$ cat src/rtl/sae_min_search.sv
// sae_min_search: raster-order minimum-SAE tracker for the motion-search window.
// Consumes SEARCH_W*SEARCH_H SAE values per search and reports the first
// minimum in raster order, with a one-cycle done pulse.
// Optional feature macro: SAE_ZERO_EXIT_EN (a zero SAE ends the search early).
module sae_min_search #(
    parameter int unsigned SEARCH_W  = 3,
    parameter int unsigned SEARCH_H  = 3,
    parameter int unsigned SAE_WIDTH = 10,
    parameter int unsigned IDX_WIDTH = 4
) (
    input  logic                 i_clk,
    input  logic                 i_rst,
    input  logic                 i_start,
    input  logic                 i_valid,
    input  logic [SAE_WIDTH-1:0] i_sae,
    output logic                 o_busy,
    output logic                 o_done,
    output logic [SAE_WIDTH-1:0] o_best_sae,
    output logic [IDX_WIDTH-1:0] o_best_x,
    output logic [IDX_WIDTH-1:0] o_best_y
);

    localparam logic [IDX_WIDTH-1:0] X_LAST  = IDX_WIDTH'(SEARCH_W - 1);
    localparam logic [IDX_WIDTH-1:0] Y_LAST  = IDX_WIDTH'(SEARCH_H - 1);
    localparam logic [SAE_WIDTH-1:0] SAE_MAX = '1;

    typedef enum logic [1:0] {
        IDLE = 2'd0,
        SCAN = 2'd1,
        DONE = 2'd2
    } state_t;

    state_t               state;
    state_t               state_nxt;
    logic [IDX_WIDTH-1:0] x_cnt;
    logic [IDX_WIDTH-1:0] y_cnt;
    logic [IDX_WIDTH-1:0] x_nxt;
    logic [IDX_WIDTH-1:0] y_nxt;
    logic [IDX_WIDTH-1:0] best_x_nxt;
    logic [IDX_WIDTH-1:0] best_y_nxt;
    logic [SAE_WIDTH-1:0] best_sae_nxt;
    logic                 busy_nxt;
    logic                 done_nxt;
    logic                 first_pos;
    logic                 last_pos;
    logic                 zero_hit;

    // First candidate forces a load so a genuine all-ones SAE is still recorded
    assign first_pos = (x_cnt == '0) && (y_cnt == '0);
    assign last_pos  = (x_cnt == X_LAST) && (y_cnt == Y_LAST);

`ifdef SAE_ZERO_EXIT_EN
    // A perfect match cannot be beaten, so end the search on it
    assign zero_hit = (i_sae == '0);
`else
    assign zero_hit = 1'b0;
`endif

    // State register
    always_ff @(posedge i_clk) begin
        if (i_rst) begin
            state <= IDLE;
        end else begin
            state <= state_nxt;
        end
    end

    // Next-state, counter and best-candidate update logic
    always_comb begin
        state_nxt    = state;
        x_nxt        = x_cnt;
        y_nxt        = y_cnt;
        best_sae_nxt = o_best_sae;
        best_x_nxt   = o_best_x;
        best_y_nxt   = o_best_y;
        busy_nxt     = 1'b0;
        done_nxt     = 1'b0;

        case (state)
            IDLE: begin
                if (i_start) begin
                    state_nxt    = SCAN;
                    x_nxt        = '0;
                    y_nxt        = '0;
                    best_sae_nxt = SAE_MAX;
                    best_x_nxt   = '0;
                    best_y_nxt   = '0;
                end
            end
            SCAN: begin
                if (i_valid) begin
                    if (first_pos || (i_sae < o_best_sae)) begin
                        best_sae_nxt = i_sae;
                        best_x_nxt   = x_cnt;
                        best_y_nxt   = y_cnt;
                    end
                    if (last_pos || zero_hit) begin
                        state_nxt = DONE;
                    end else if (x_cnt == X_LAST) begin
                        x_nxt = '0;
                        y_nxt = y_cnt + IDX_WIDTH'(1);
                    end else begin
                        x_nxt = x_cnt + IDX_WIDTH'(1);
                    end
                end
            end
            DONE: begin
                state_nxt = IDLE;
            end
            default: begin
                state_nxt = IDLE;
            end
        endcase

        busy_nxt = (state_nxt == SCAN);
        done_nxt = (state_nxt == DONE);
    end

    // Datapath and registered outputs
    always_ff @(posedge i_clk) begin
        if (i_rst) begin
            x_cnt      <= '0;
            y_cnt      <= '0;
            o_busy     <= 1'b0;
            o_done     <= 1'b0;
            o_best_sae <= SAE_MAX;
            o_best_x   <= '0;
            o_best_y   <= '0;
        end else begin
            x_cnt      <= x_nxt;
            y_cnt      <= y_nxt;
            o_busy     <= busy_nxt;
            o_done     <= done_nxt;
            o_best_sae <= best_sae_nxt;
            o_best_x   <= best_x_nxt;
            o_best_y   <= best_y_nxt;
        end
    end

endmodule

$ cat config.mk
export PLATFORM = asap7
export DESIGN_NAME = sae_min_search
export DESIGN_NICKNAME = d
export VERILOG_FILES = /design/src/rtl/sae_min_search.sv
export SDC_FILE = /design/constraint.sdc
export NUM_CORES = 1
export LEC_CHECK = 0
export BUFFER_PORTS_ARGS = -buffer_cell BUFx2_ASAP7_75t_R
export CAP_MARGIN = 5
export CORE_AREA = 1 1 7.4 13.9
export CORNER = WC
export DETAILED_ROUTE_END_ITERATION = 8
export DIE_AREA = 0 0 8.4 14.9
export GPL_TIMING_DRIVEN = 0
export PLACE_DENSITY_LB_ADDON = 0.08
export SYNTH_ARGS = -nofsm -noshare
export SYNTH_HDL_FRONTEND = slang
export SYNTH_SLANG_ARGS = --single-unit
export TNS_END_PERCENT = 50
$ cat constraint.sdc
# times in ps, capacitances in fF
create_clock -name i_clk -period 980 [get_ports i_clk]
set_input_delay 98 -clock i_clk [delete_from_list [all_inputs] [get_ports i_clk]]
set_output_delay 98 -clock i_clk [all_outputs]
set_load 1 [all_outputs]
Yosys cells after proc, flatten, opt, wreduce, memory -nomap -nowiden. Cells that the tools add are included.

Bits in registers: 30. Latch bits: 0. Memories kept: 0. Word-level logic and storage cells: 54. Output and inout bits: 20. ROM bits: 0. Input port bits: 14. RAM bits: 0.

Add/sub/neg operators: 2. Div/mod/pow operators: 0. Reductions and logical operators: 10. Shifts and indexed selects: 0. $mul: 0. Mux-type cells: 23. Bitwise gates (word level): 0. Magnitude comparators: 1. Eq/ne operators: 10.

Operator list (count): 4-bit two-way mux (11); 4-bit one-hot mux with 2 select lines (4); 10-bit two-way mux (3); 10-bit one-hot mux with 2 select lines (1); 10-bit less-than comparator (1); 2-bit inequality test, second input constant (5); 4-bit by 1-bit adder with 4-bit output, second input constant (2); 4-bit by 2-bit == test with 1-bit output, second input constant (2); 4-bit zero test (2); 4-bit AND reduction (2); 2-bit two-way mux (3); 5-bit AND reduction (1); 2-bit by 1-bit == test with 1-bit output, second input constant (2); 2-bit one-hot mux with 2 select lines (1); 2-bit == test, second input constant (1); 1-bit logical AND (2); 2-bit zero test (1); 2-bit nonzero test (1); 1-bit logical OR (1).

Depth between registers and ports, before layout. Gate-level depths: netlist of the first run.

Depth in word-level cells: 6. Mapped depth: 9. Gate-level depth less buffers: 6.

Worst setup path after synthesis of the first run. OpenSTA, ideal clock, no wires.

Kind: reg2reg. Start: register o_best_sae[2]. End: register o_best_x[0]. Setup slack: 540.2 ps. Cell stages (with the launch flop): 9. Arrival time: 409.9 ps. Required time: 950.1 ps. Path through: DFFHQNx1 XNOR2x1 OR4x1 AO32x1 OA211x2 BUFx6f BUFx12f OR3x1 OAI21x1.

Word-level cells in the longest chain between the ends: 4.

Ends and longest elaborated chain: from (decl) (RTL line 18) `output logic [SAE_WIDTH-1:0] o_best_sae,`; from (signal assigned) (RTL line 134) `o_best_sae <= best_sae_nxt;`; 10-bit less-than comparator (RTL line 92) `if (first_pos || (i_sae < o_best_sae)) begin`; 1-bit logical OR (RTL line 92); 2-bit inequality test (no line); 4-bit AND reduction (no line); to (signal assigned) (RTL line 135) `o_best_x <= best_x_nxt;`; to (decl) (RTL line 19) `output logic [IDX_WIDTH-1:0] o_best_x,`.

Every way passes these cells. A chain may end at the register's enable or synchronous reset.

Final worst setup path of the first run.
Start: register x_cnt[1]. End: register o_best_sae[8].

Word-level cells in the longest chain between the ends: 5.

Ends and longest elaborated chain: from (decl) (RTL line 35) `logic [IDX_WIDTH-1:0] x_cnt;`; from (signal assigned) (RTL line 130) `x_cnt <= x_nxt;`; 4-bit zero test (RTL line 49) `assign first_pos = (x_cnt == '0) && (y_cnt == '0);`; 1-bit logical AND (RTL line 49); 1-bit logical OR (RTL line 92); 2-bit inequality test (no line); 4-bit AND reduction (no line).

Every way passes these cells.

==> metrics.md, run 1 <==
| Metric | Value |
|---|---|
| Final non-filler cell total | `323` |
| Layout cell share with drive strength beyond 1 | `43.7%` |
| Worst slew margin | `around 67%` |
| Pin count of the biggest net entering global routing | `16` |
| TritonRoute pass-1 iters | `2` |
| Area grow syn2layout | `23.7%` |
| Clock power frac | `26.4%` |
| Slew of the pin with the lowest slew margin | `between 100 and 150 ps` |
| Finish-stage setup viols | `0` |
| PD cells | `approximately 1900 nW/um2` |
| Sw Pwr | `between 10 and 15 uW` |
| Critical path endpoint category | `flip-flop` |
| Clock latency on the worst-skew pair | `just over 80 ps` |
| Final Hold Viols | `0` |
| Yosys top cell by area | `DFFHQNx1` |
| Inserted Diodes | `0` |
| CTS resizes | `0` |
| Worst Hold Path EP | `o_busy` |
| FF-to-FF path depth | `7` |
| TritonCTS Buffers | `3` |
| CTS sink cnt | `28` |
| Vias in the first global route | `1727` |
| R2R setup slack | `between 500 and 600 ps` |
| Post-synthesis sequential area ratio | `34.8%` |
| Hold Startpoint | `i_start` |
| Status | `completed` |
| Crit path arrival time | `538 ps` |
| Leak | `0.368 uW` |
| DP Cell Count | `319` |
| # rows | `47` |
| Final period utilization | `between 40% and 50%` |
| Yosys cell types | `30` |
| DR vias/cell | `5.27` |
| Switching Fraction | `approximately 28%` |
| FMAX | `2100 MHz` |
| WL/cell | `1.65 um` |
| Max-cap violations | `0` |
| Post-Route WL | `~530 um` |
| Total GRT Usage | `5.34%` |
| PortBufs | `33` |
| HPWL after DPL | `426 um` |
| Internal cell power | `between 30 and 40 uW` |
| Layout net count | `244` |
| Critical Path RT | `around 1000 ps` |
| Post-Syn Area | `23.5 um2` |
| Worst clock skew | `5.12 ps` |
| Sequential power share | `52.6%` |
| GRT overflow | `0` |
| CTS tree | `built` |
| YS warnings | `1` |
| DRT iter0 DRCs | `3` |
| Initial Util | `between 20 and 30%` |
| Drc violations | `0` |
| R2r endpoint | `o_best_sae[8]` |
| Core area | `between 80 and 90 um2` |
| Max Buffers Root-to-Sink | `2` |
| WHS Path Cells | `4` |
| Worst-path clk slew | `roughly 46 ps` |
| Final min period | `476 ps` |
| Fillers | `429` |
| Routability cong. | `between 0.5 and 0.6` |
| Post-CTS Setup Inserts | `0` |
| RSZ-0062 raised after global routing | `no` |
| Number of H-tree levels | `1` |
| Max-slew violations | `0` |
| Startpoint Class | `flip-flop` |
| VDD IR-drop max | `0.645 mV` |
| I/O Pins | `34` |
| Flops & latches, synth | `28` |
| Reg2reg start | `x_cnt[1]` |
| Syn nets | `206` |
| Share of the synthesized area in the top cell type | `34.8%` |
| CTS Root Cell | `BUFx4` |
| CP max FO | `10` |
| CP Class | `reg2reg` |
| Antenna viol nets, final | `0` |
| Logic pwr share | `between 20% and 30%` |
| Die Wd | `8.40 um` |
| Min-delay worst type | `in2reg` |
| Die ar. | `around 130 um2` |
| Vias after detailed routing | `1701` |
| Largest cells by area after synthesis | `DFFHQNx1 (35%), OR2x2 (7.4%), OR3x1 (7.4%)` |
| Die H | `14.9 um` |
| TNS Setup | `0 ps` |
| Post-Synthesis Cells | `192` |
| Hold buffers post-CTS | `0` |
| First-pass GRT wire length | `813 um` |
| Syn avg cell area | `0.122 um2` |
worst max-delay path, stage by stage, from the launching register on:
cell      delay, ps
DFFHQNx1        125
AND5x1           61
AOI211x1         39
OAI21x1          30
AND2x2           37
OAI21x1          29
BUFx2            83
OA21x2           51
power groups by stage:
stage	Sequential [uW]	Clock [uW]	Combinational, uW
CTS	28.3	14.8	11.5
global route	28.4	15.5	12.0
floorplan	29.3	0	8.65
detailed placement	29.5	0	11.4
global placement	29.5	0	11.5
finish	28.3	14.2	11.3
placed cells by master, fill, tap and decap left out:
master and instances:
AND2x2 10, AND3x1 8, AND4x1 4, AND5x1 2, AO22x1 2, AO32x1 1, AOI211x1 3, AOI21x1 3
AOI22x1 1, BUFx12f 1, BUFx2 38, BUFx3 1, BUFx4 3, BUFx4f 1, BUFx6f 1, DFFHQNx1 28
INVx1 30, MAJx2 2, NAND2x1 5, NAND3x1 1, NOR2x1 5, OA211x2 3, OA21x2 13, OAI21x1 12
OAI22x1 1, OR2x2 20, OR3x1 20, OR4x1 1, OR5x1 1, XNOR2x1 1, XNOR2x2 5, XOR2x2 2
cell families (layout without fill, tap and decap cells):
group | count (synthesis) | after routing | synth area share (%)
AND/OR/NAND/NOR | 77 | 77 | 29.7
AO/OA/AOI/OAI | 39 | 39 | 19.7
buffers and inverters | 38 | 75 | 9.25
flip-flops | 28 | 28 | 34.8
XOR/XNOR | 8 | 8 | 5.52
adder cells (fa/ha/maj) | 2 | 2 | 1.12
per-layer routing:
metal,vias up,track usage (%),part of all wire (%),routed length [um]
M5,0,2.23,4.1,22
M3,52,13.0,58,308
M6,0,0,0,0
M2,916,8.81,33,174
M4,22,1.40,4.9,26
M1,711,-,-,-
M7,-,0,0,0
layout make-up:
class	count	area (um2)	share of cell area, %
plain buffers	8	0.860	2.96
clock buffers	4	0.423	1.46
inverters	30	1.31	4.52
multi-input cells	126	13.2	45.3
flip-flops and latches	28	8.16	28.1
well taps	94	2.74	9.43
repair buffers	33	2.41	8.28
stage by stage:
stage	area, um2	power, uW	utilization (%)	hold slack, ps	worst slack (ps)
after detailed placement	28.6	40.9	35.4	94.2	478
after floorplan	23.5	38.0	-	90.9	540
after CTS	29.1	54.6	35.9	74.9	496
final	29.1	53.8	35.9	76.5	504
after global routing	29.1	55.8	35.9	75.5	480
after global placement	28.6	40.9	35.4	93.4	479
sequential cells by signal, indices dropped and copies added (netlist names):
signal      flops
o_busy          1
y_cnt           4
o_best_sae     10
o_best_y        4
o_best_x        4
x_cnt           4
state           1
Yosys cell counts:
| library cell | instances |
|---|---|
| AND2x2 | 10 |
| AND3x1 | 8 |
| AND4x1 | 4 |
| AND5x1 | 2 |
| AO22x1 | 2 |
| AO32x1 | 1 |
| AOI211x1 | 3 |
| AOI21x1 | 3 |
| AOI22x1 | 1 |
| BUFx12f | 1 |
| BUFx2 | 5 |
| BUFx3 | 1 |
| BUFx6f | 1 |
| DFFHQNx1 | 28 |
| INVx1 | 30 |
| MAJx2 | 2 |
| NAND2x1 | 5 |
| NAND3x1 | 1 |
| NOR2x1 | 5 |
| OA211x2 | 3 |
| OA21x2 | 13 |
| OAI21x1 | 12 |
| OAI22x1 | 1 |
| OR2x2 | 20 |
| OR3x1 | 20 |
| OR4x1 | 1 |
| OR5x1 | 1 |
| XNOR2x1 | 1 |
| XNOR2x2 | 5 |
| XOR2x2 | 2 |
worst max path at each step:
stage	slack, ps	from	end	depth (start not counted)
final	504	x_cnt[1]	o_best_sae[8]	7
after global routing	480	x_cnt[1]	o_best_sae[8]	7
after global placement	479	i_sae[2]	o_best_sae[7]	7
after detailed placement	478	i_sae[2]	o_best_sae[7]	7
after CTS	496	x_cnt[1]	o_best_sae[7]	7
after floorplan	540	o_best_sae[2]	o_best_x[0]	8
(Power assumes the default switching activity.)
==> run 2: changes to the inputs <==
==> constraint.sdc (replaced) <==
# times in ps, capacitances in fF
create_clock -name i_clk -period 465 [get_ports i_clk]
set_input_delay 46.5 -clock i_clk [delete_from_list [all_inputs] [get_ports i_clk]]
set_output_delay 46.5 -clock i_clk [all_outputs]
set_load 1 [all_outputs]
==> metrics.md, run 2 (same netlist as run 1, synthesis figures left out) <==
| Metric | Value |
|---|---|
| Leading cell type in the layout, fill and taps excluded | `BUFx2 (unchanged)` |
| Die Wd | `8.40 um (unchanged)` |
| Status | `completed (unchanged)` |
| Antenna viol nets, final | `0 (unchanged)` |
| Max-slew violations | `0 (unchanged)` |
| Worst slew margin | `66.9% (was 67.1%)` |
| Final min period | `448 ps (was 476 ps)` |
| Leak | `0.390 uW (was 0.368 uW)` |
| Vias in the first global route | `1738 (was 1727)` |
| Max Buffers Root-to-Sink | `2 (unchanged)` |
| Worst path slowest cell | `DFFHQNx1 (unchanged)` |
| Post-layout util | `37.2% (was 35.9%)` |
| Final period utilization | `96.2% (was 48.6%)` |
| Max reg flops | `10 (unchanged)` |
| DR vias/cell | `5.18 (was 5.27)` |
| Min-delay worst type | `in2reg (unchanged)` |
| DRT iter0 DRCs | `5 (was 3)` |
| Final Hold Viols | `0 (unchanged)` |
| VDD IR-drop max | `1.27 mV (was 0.645 mV)` |
| TritonRoute pass-1 iters | `2 (unchanged)` |
| Layout cell share with drive strength beyond 1 | `47.3% (was 43.7%)` |
| Worst-path clk slew | `45 ps (was 46 ps)` |
| CTS Root Cell | `BUFx4 (unchanged)` |
| Inserted Diodes | `0 (unchanged)` |
| Largest Register | `o_best_sae (unchanged)` |
| I/O Pins | `34 (unchanged)` |
| M4 Routed Length | `24 um (was 26 um)` |
| Internal cell power | `82.1 uW (was 38.5 uW)` |
| Slew of the pin with the lowest slew margin | `106 ps (was 105 ps)` |
| WL M2 | `180 um (was 174 um)` |
| Worst clock skew | `4.92 ps (was 5.12 ps)` |
| First-pass GRT wire length | `824 um (was 813 um)` |
| HPWL after DPL | `426 um (unchanged)` |
| Sequential power share | `51.8% (was 52.6%)` |
| Vias after detailed routing | `1744 (was 1701)` |
| M3 WL | `318 um (was 308 um)` |
| Die ar. | `125 um2 (unchanged)` |
| Area grow syn2layout | `28.2% (was 23.7%)` |
| Fillers | `439 (was 429)` |
| Pin count of the biggest net entering global routing | `16 (unchanged)` |
| Critical Path RT | `532 ps (was 1042 ps)` |
| Hold Slack | `25.0 ps (was 76.5 ps)` |
| CTS sink cnt | `28 (unchanged)` |
| Routability cong. | `0.503 (unchanged)` |
| Critical path endpoint category | `flip-flop (unchanged)` |
| Sequential Area | `8.18 um2 (was 8.16 um2)` |
| Hold buffers post-CTS | `0 (unchanged)` |
| Core area | `80.9 um2 (unchanged)` |
| RSZ-0062 raised after global routing | `no (unchanged)` |
| Area of the multi-input gates | `13.2 um2 (unchanged)` |
| CP max FO | `5 (was 10)` |
| # rows | `47 (unchanged)` |
| Sw Pwr | `31.7 uW (was 14.9 uW)` |
| Max-cap violations | `0 (unchanged)` |
| Commonest non-fill, non-tap cells in the layout | `BUFx2 (51), INVx1 (30), DFFHQNx1 (27), OR2x2 (20), OR3x1 (20) (was BUFx2 (38), INVx1 (30), DFFHQNx1 (28), OR2x2 (20), OR3x1 (20))` |
| WL/cell | `1.62 um (was 1.65 um)` |
| Total power | `114 uW (was 53.8 uW)` |
| Worst path cell trace | `BUFx2 -> NAND3x1 -> OR5x1 -> OA211x2 -> AND4x1 -> XNOR2x2 -> AND2x2 (was AND5x1 -> AOI211x1 -> OAI21x1 -> AND2x2 -> OAI21x1 -> BUFx2 -> OA21x2)` |
| Startpoint Class | `flip-flop (unchanged)` |
| CP max stage delay | `105 ps (was 125 ps)` |
| TritonCTS Buffers | `3 (unchanged)` |
| Total GRT Usage | `5.42% (was 5.34%)` |
| Clock latency on the worst-skew pair | `81 ps (about the same)` |
| PortBufs | `33 (unchanged)` |
| FMAX | `2230 MHz (was 2100 MHz)` |
| Number of H-tree levels | `1 (unchanged)` |
| Layout net count | `258 (was 244)` |
| Crit path arrival time | `514 ps (was 538 ps)` |
| CP Class | `reg2reg (unchanged)` |
| Drc violations | `0 (unchanged)` |
| Clock power frac | `26.1% (was 26.4%)` |
| CTS tree | `built (unchanged)` |
| Logic pwr share | `22.1% (was 21.0%)` |
| Post-Route WL | `546 um (was 532 um)` |
| PD cells | `3790 nW/um2 (was 1850 nW/um2)` |
| Die H | `14.9 um (unchanged)` |
| Initial Util | `29.0% (unchanged)` |
| Switching Fraction | `27.7% (about the same)` |
| Finish-stage setup viols | `0 (unchanged)` |
| GRT overflow | `0 (unchanged)` |
## run 2: changes by cell type in the layout (fill, tap and decap cells not counted), sizes merged
cell,delta
BUF,+14
## run 2: path summary, 6_finish.rpt
kind	from	endpoint	slack (ps)	cells past startpoint
worst max-delay path	x_cnt[0]	x_cnt[3]	17	7
worst min-delay path	i_start	o_busy	25	4
worst max register to register	x_cnt[0]	x_cnt[3]	17	7
worst min register to register	o_best_x[1]	o_best_x[1]	95	2
## run 2: layout make-up
class                           instances  share of cell area, %
Tap cell                               94                   9.10
Buffer                                  7                   2.42
Inverter                               30                   4.36
Sequential cell                        28                   27.2
Timing Repair Buffer                   48                   11.9
Multi-Input combinational cell        126                   43.7
Clock buffer                            4                   1.40
## run 2: worst max-delay path, delay by kind of cell, from the launching register on
| family | cells | cell delay (ps) |
|---|---|---|
| DFF | 1 | 105 |
| AOI/OAI and AO/OA | 1 | 68 |
| and+or+nand+nor | 4 | 172 |
| buffers and inverters | 1 | 45 |
| xor gates and xnor gates | 1 | 43 |
## run 2: power groups by stage
stage / Sequential (uW) / Combinational [uW] / Clock [uW]
after detailed placement: 62.0 / 23.8 / 0
after global routing: 59.3 / 26.6 / 32.7
final: 59.2 / 25.2 / 29.8
after CTS: 59.4 / 24.4 / 31.2
after global placement: 62.0 / 23.8 / 0
after floorplan: 61.7 / 18.0 / 0
## run 2: per-layer routing
layer | GRT usage, % | part of all wire, %
M3 | 13.3 | 58
M6 | 0 | 0
M2 | 8.85 | 33
M5 | 2.23 | 4.0
M7 | 0 | 0
M4 | 1.40 | 4.4
## run 2: repair_timing
item,CTS,global route
setup buffers,2,13
endpoints found under the setup margin,10,10
resized for setup,2,0
cloned,0,0
pin swaps,0,4
## run 2: metrics by stage
step | setup WS [ps] | setup TNS [ps] | std cells | area, um2
after floorplan | 25.2 | 0 | 192 | 23.5
after global placement | -12.4 | -57.8 | 319 | 28.6
after detailed placement | -12.0 | -45.6 | 319 | 28.6
after CTS | 2.63 | 0 | 325 | 29.2
after global routing | 3.76 | 0 | 337 | 30.1
final | 17.5 | 0 | 337 | 30.1
==> run 3: changes to the inputs <==
--- a/config.mk
+++ b/config.mk
@@ -5,12 +5,13 @@
 export SDC_FILE = /design/constraint.sdc
 export NUM_CORES = 1
 export LEC_CHECK = 0
+export ABC_AREA = 1
 export BUFFER_PORTS_ARGS = -buffer_cell BUFx2_ASAP7_75t_R
 export CAP_MARGIN = 5
-export CORE_AREA = 1 1 7.4 13.9
+export CORE_AREA = 1 1 8.1 15.3
 export CORNER = WC
 export DETAILED_ROUTE_END_ITERATION = 8
-export DIE_AREA = 0 0 8.4 14.9
+export DIE_AREA = 0 0 9.1 16.3
 export GPL_TIMING_DRIVEN = 0
 export PLACE_DENSITY_LB_ADDON = 0.08
 export SYNTH_ARGS = -nofsm -noshare
==> metrics.md, run 3 <==
| Metric | Value |
|---|---|
| PortBufs | `31 (was 33)` |
| Post-route cell area | `35.5 um2 (was 30.1 um2)` |
| Worst slew margin | `52.1% (was 66.9%)` |
| Top post-synthesis cells by count | `INVx1 (36), DFFHQNx1 (28), AOI21x1 (26), NOR2x1 (26), NAND2x1 (25) (was INVx1 (30), DFFHQNx1 (28), OR2x2 (20), OR3x1 (20), OA21x2 (13))` |
| CP Class | `reg2reg (unchanged)` |
| Inserted Diodes | `0 (unchanged)` |
| Vias in the first global route | `1987 (was 1738)` |
| Final period utilization | `97.7% (was 96.2%)` |
| Share of the synthesized area in the top cell type | `28.1% (was 34.8%)` |
| Critical path endpoint category | `flip-flop (unchanged)` |
| Most used cell, CP | `BUFx2` |
| WL M2 | `207 um (was 180 um)` |
| Startpoint Class | `flip-flop (unchanged)` |
| Worst clock skew | `6.61 ps (was 4.92 ps)` |
| First-pass GRT wire length | `972 um (was 824 um)` |
| Primary FF master, synth | `DFFHQNx1 (unchanged)` |
| M4 Routed Length | `26 um (was 24 um)` |
| Fillers | `551 (was 439)` |
| Worst path cell trace | `BUFx12 -> INVx11 -> NOR2x2 -> AO21x2 -> INVx2 -> AOI21x1 -> BUFx2 -> OAI21x1 -> OA211x2 -> BUFx2 (was BUFx2 -> NAND3x1 -> OR5x1 -> OA211x2 -> AND4x1 -> XNOR2x2 -> AND2x2)` |
| Commonest non-fill, non-tap cells in the layout | `BUFx2 (39), INVx1 (36), DFFHQNx1 (28), NOR2x1 (26), AOI21x1 (26) (was BUFx2 (51), INVx1 (30), DFFHQNx1 (27), OR2x2 (20), OR3x1 (20))` |
| CTS Root Cell | `BUFx4 (unchanged)` |
| Syn avg cell area | `0.121 um2 (was 0.122 um2)` |
| Pin count of the biggest net entering global routing | `17 (was 16)` |
| Layout net count | `299 (was 258)` |
| Layout cell share with drive strength beyond 1 | `33.8% (was 47.3%)` |
| Initial Util | `29.3% (was 29.0%)` |
| Final setup margin | `10.6 ps (was 17.5 ps)` |
| Post-Syn Area | `29.1 um2 (was 23.5 um2)` |
| Post-Synthesis Cells | `240 (was 192)` |
| Max Buffers Root-to-Sink | `2 (unchanged)` |
| TNS Setup | `0 ps (unchanged)` |
| Max reg flops | `10 (unchanged)` |
| Yosys cell types | `30 (unchanged)` |
| GRT overflow | `0 (unchanged)` |
| Antenna viol nets, final | `0 (unchanged)` |
| Max-cap violations | `0 (unchanged)` |
| # rows | `52 (was 47)` |
| Hold Slack | `7.26 ps (was 25.0 ps)` |
| FMAX | `2200 MHz (was 2230 MHz)` |
| Syn nets | `254 (was 206)` |
| Routability cong. | `0.505 (was 0.503)` |
| Largest cells by area after synthesis | `DFFHQNx1 (28%), AOI21x1 (10%), NAND2x2 (9.0%) (was DFFHQNx1 (35%), OR2x2 (7.4%), OR3x1 (7.4%))` |
| Worst path slowest cell | `DFFHQNx1 (unchanged)` |
| Max-slew violations | `0 (unchanged)` |
| CP max FO | `9 (was 5)` |
| Post-synthesis sequential area ratio | `28.1% (was 34.8%)` |
| Finish-stage setup viols | `0 (unchanged)` |
| FF-to-FF path depth | `10 (was 7)` |
| Die Wd | `9.10 um (was 8.40 um)` |
| Clock latency on the worst-skew pair | `83 ps (was 81 ps)` |
| Critical Path Stages | `10 (was 7)` |
| Yosys top cell by area | `DFFHQNx1 (unchanged)` |
| Flops & latches, synth | `28 (unchanged)` |
| Most common cell in the synthesized netlist | `INVx1 (unchanged)` |
| CP top delay family | `compound AO/OA/AOI/OAI gates (was simple AND/OR/NAND/NOR gates)` |
| Number of H-tree levels | `1 (unchanged)` |
| Die H | `16.3 um (was 14.9 um)` |
| VDD IR-drop max | `1.26 mV (was 1.27 mV)` |
| Area grow syn2layout | `22.0% (was 28.2%)` |
| Vias after detailed routing | `1962 (was 1744)` |
| Bufs and invs on worst path | `5 (was 1)` |
| Largest Register | `o_best_sae (unchanged)` |
| CTS sink cnt | `28 (unchanged)` |
| TritonRoute pass-1 iters | `4 (was 2)` |
| RSZ-0062 raised after global routing | `no (unchanged)` |
| WL/cell | `1.59 um (was 1.62 um)` |
| Slew of the pin with the lowest slew margin | `153 ps (was 106 ps)` |
| Min-delay worst type | `in2reg (unchanged)` |
| Final min period | `454 ps (was 448 ps)` |
| Async SR Flop Fraction | `0% (unchanged)` |
| Post-Route WL | `615 um (was 546 um)` |
| Worst-path clk slew | `49 ps (was 45 ps)` |
| Place WS | `-29.4 ps (was -12.0 ps)` |
| CP max stage delay | `88 ps (was 105 ps)` |
| Crit path arrival time | `540 ps (was 514 ps)` |
| Critical Path RT | `551 ps (was 532 ps)` |
| DP Area | `34.4 um2 (was 28.6 um2)` |
| CTS tree | `built (unchanged)` |
| Leading cell type in the layout, fill and taps excluded | `BUFx2 (unchanged)` |
| Final Hold Viols | `0 (unchanged)` |
| YS warnings | `1 (unchanged)` |
| M3 WL | `356 um (was 318 um)` |
| Leak | `0.392 uW (was 0.390 uW)` |
| DRT iter0 DRCs | `16 (was 5)` |
| Drc violations | `0 (unchanged)` |
| DR vias/cell | `5.06 (was 5.18)` |
| WHS Path Cells | `3 (was 4)` |
| Core area | `99.3 um2 (was 80.9 um2)` |
| Die ar. | `148 um2 (was 125 um2)` |
| I/O Pins | `34 (unchanged)` |
| Total GRT Usage | `5.50% (was 5.42%)` |
| Status | `completed (unchanged)` |
| HPWL after DPL | `502 um (was 426 um)` |
| TritonCTS Buffers | `3 (unchanged)` |
| PD cells | `4270 nW/um2 (was 3790 nW/um2)` |
run 3: metrics by stage:
step / power, uW / util (%) / cells
2_1_floorplan: 113 / - / 240
3_3_place_gp: 124 / 34.6 / 375
3_5_place_dp: 124 / 34.6 / 375
4_1_cts: 153 / 35.6 / 386
5_1_grt: 158 / 35.7 / 388
6_report: 152 / 35.7 / 388
run 3: cell families after synthesis:
family / Yosys count / synth area share [%]
buffers and inverters: 49 / 11.5
and+or+nand+nor: 102 / 34.9
DFF: 28 / 28.1
AOI/OAI and AO/OA: 51 / 20.1
xor gates and xnor gates: 8 / 4.51
adders and majority gates: 2 / 0.903
run 3: worst paths after layout:
kind | startpoint | endpoint | slack (ps)
setup / recovery | state[1] | x_cnt[0] | 11
hold / removal | i_rst | o_best_sae[9] | 7
setup reg to reg | state[1] | x_cnt[0] | 11
hold reg to reg | o_best_y[0] | o_best_y[0] | 101
run 3: repair_timing:
item	CTS	global route
hold buffers	4	0
pin swaps	3	0
endpoints found under the hold margin	4	0
gates cloned	0	0
setup buffers	3	2
resized for setup	1	0
endpoints found under the setup margin	14	3
run 3: metal layers:
layer	vias up	track usage [%]	share of wire (%)
M7	-	0	0
M6	0	0	0
M5	0	2.24	3.7
M4	24	1.06	4.2
M3	61	13.1	58
M2	1035	9.82	34
M1	842	-	-
run 3: area by class of cell:
cell class	count	area [um2]	share of cell area, %
inverter	40	1.98	5.59
sequential	28	8.16	23.0
buffer	9	1.33	3.74
multi-input combinational	163	17.6	49.5
timing repair buffer	40	3.02	8.51
clock inverter	1	0.0729	0.206
clock buffer	3	0.306	0.863
tap	104	3.03	8.55
run 3: worst min-delay path, stage by stage:
cell	delay, ps
BUFx3	36
AOI21x1	22
NAND2x2	12
run 3: report_power, final:
part           total, uW  switching [uW]  internal [uW]
clock network       28.5            18.5           9.97
logic               57.1            32.4           24.4
registers           65.9            4.10           61.7
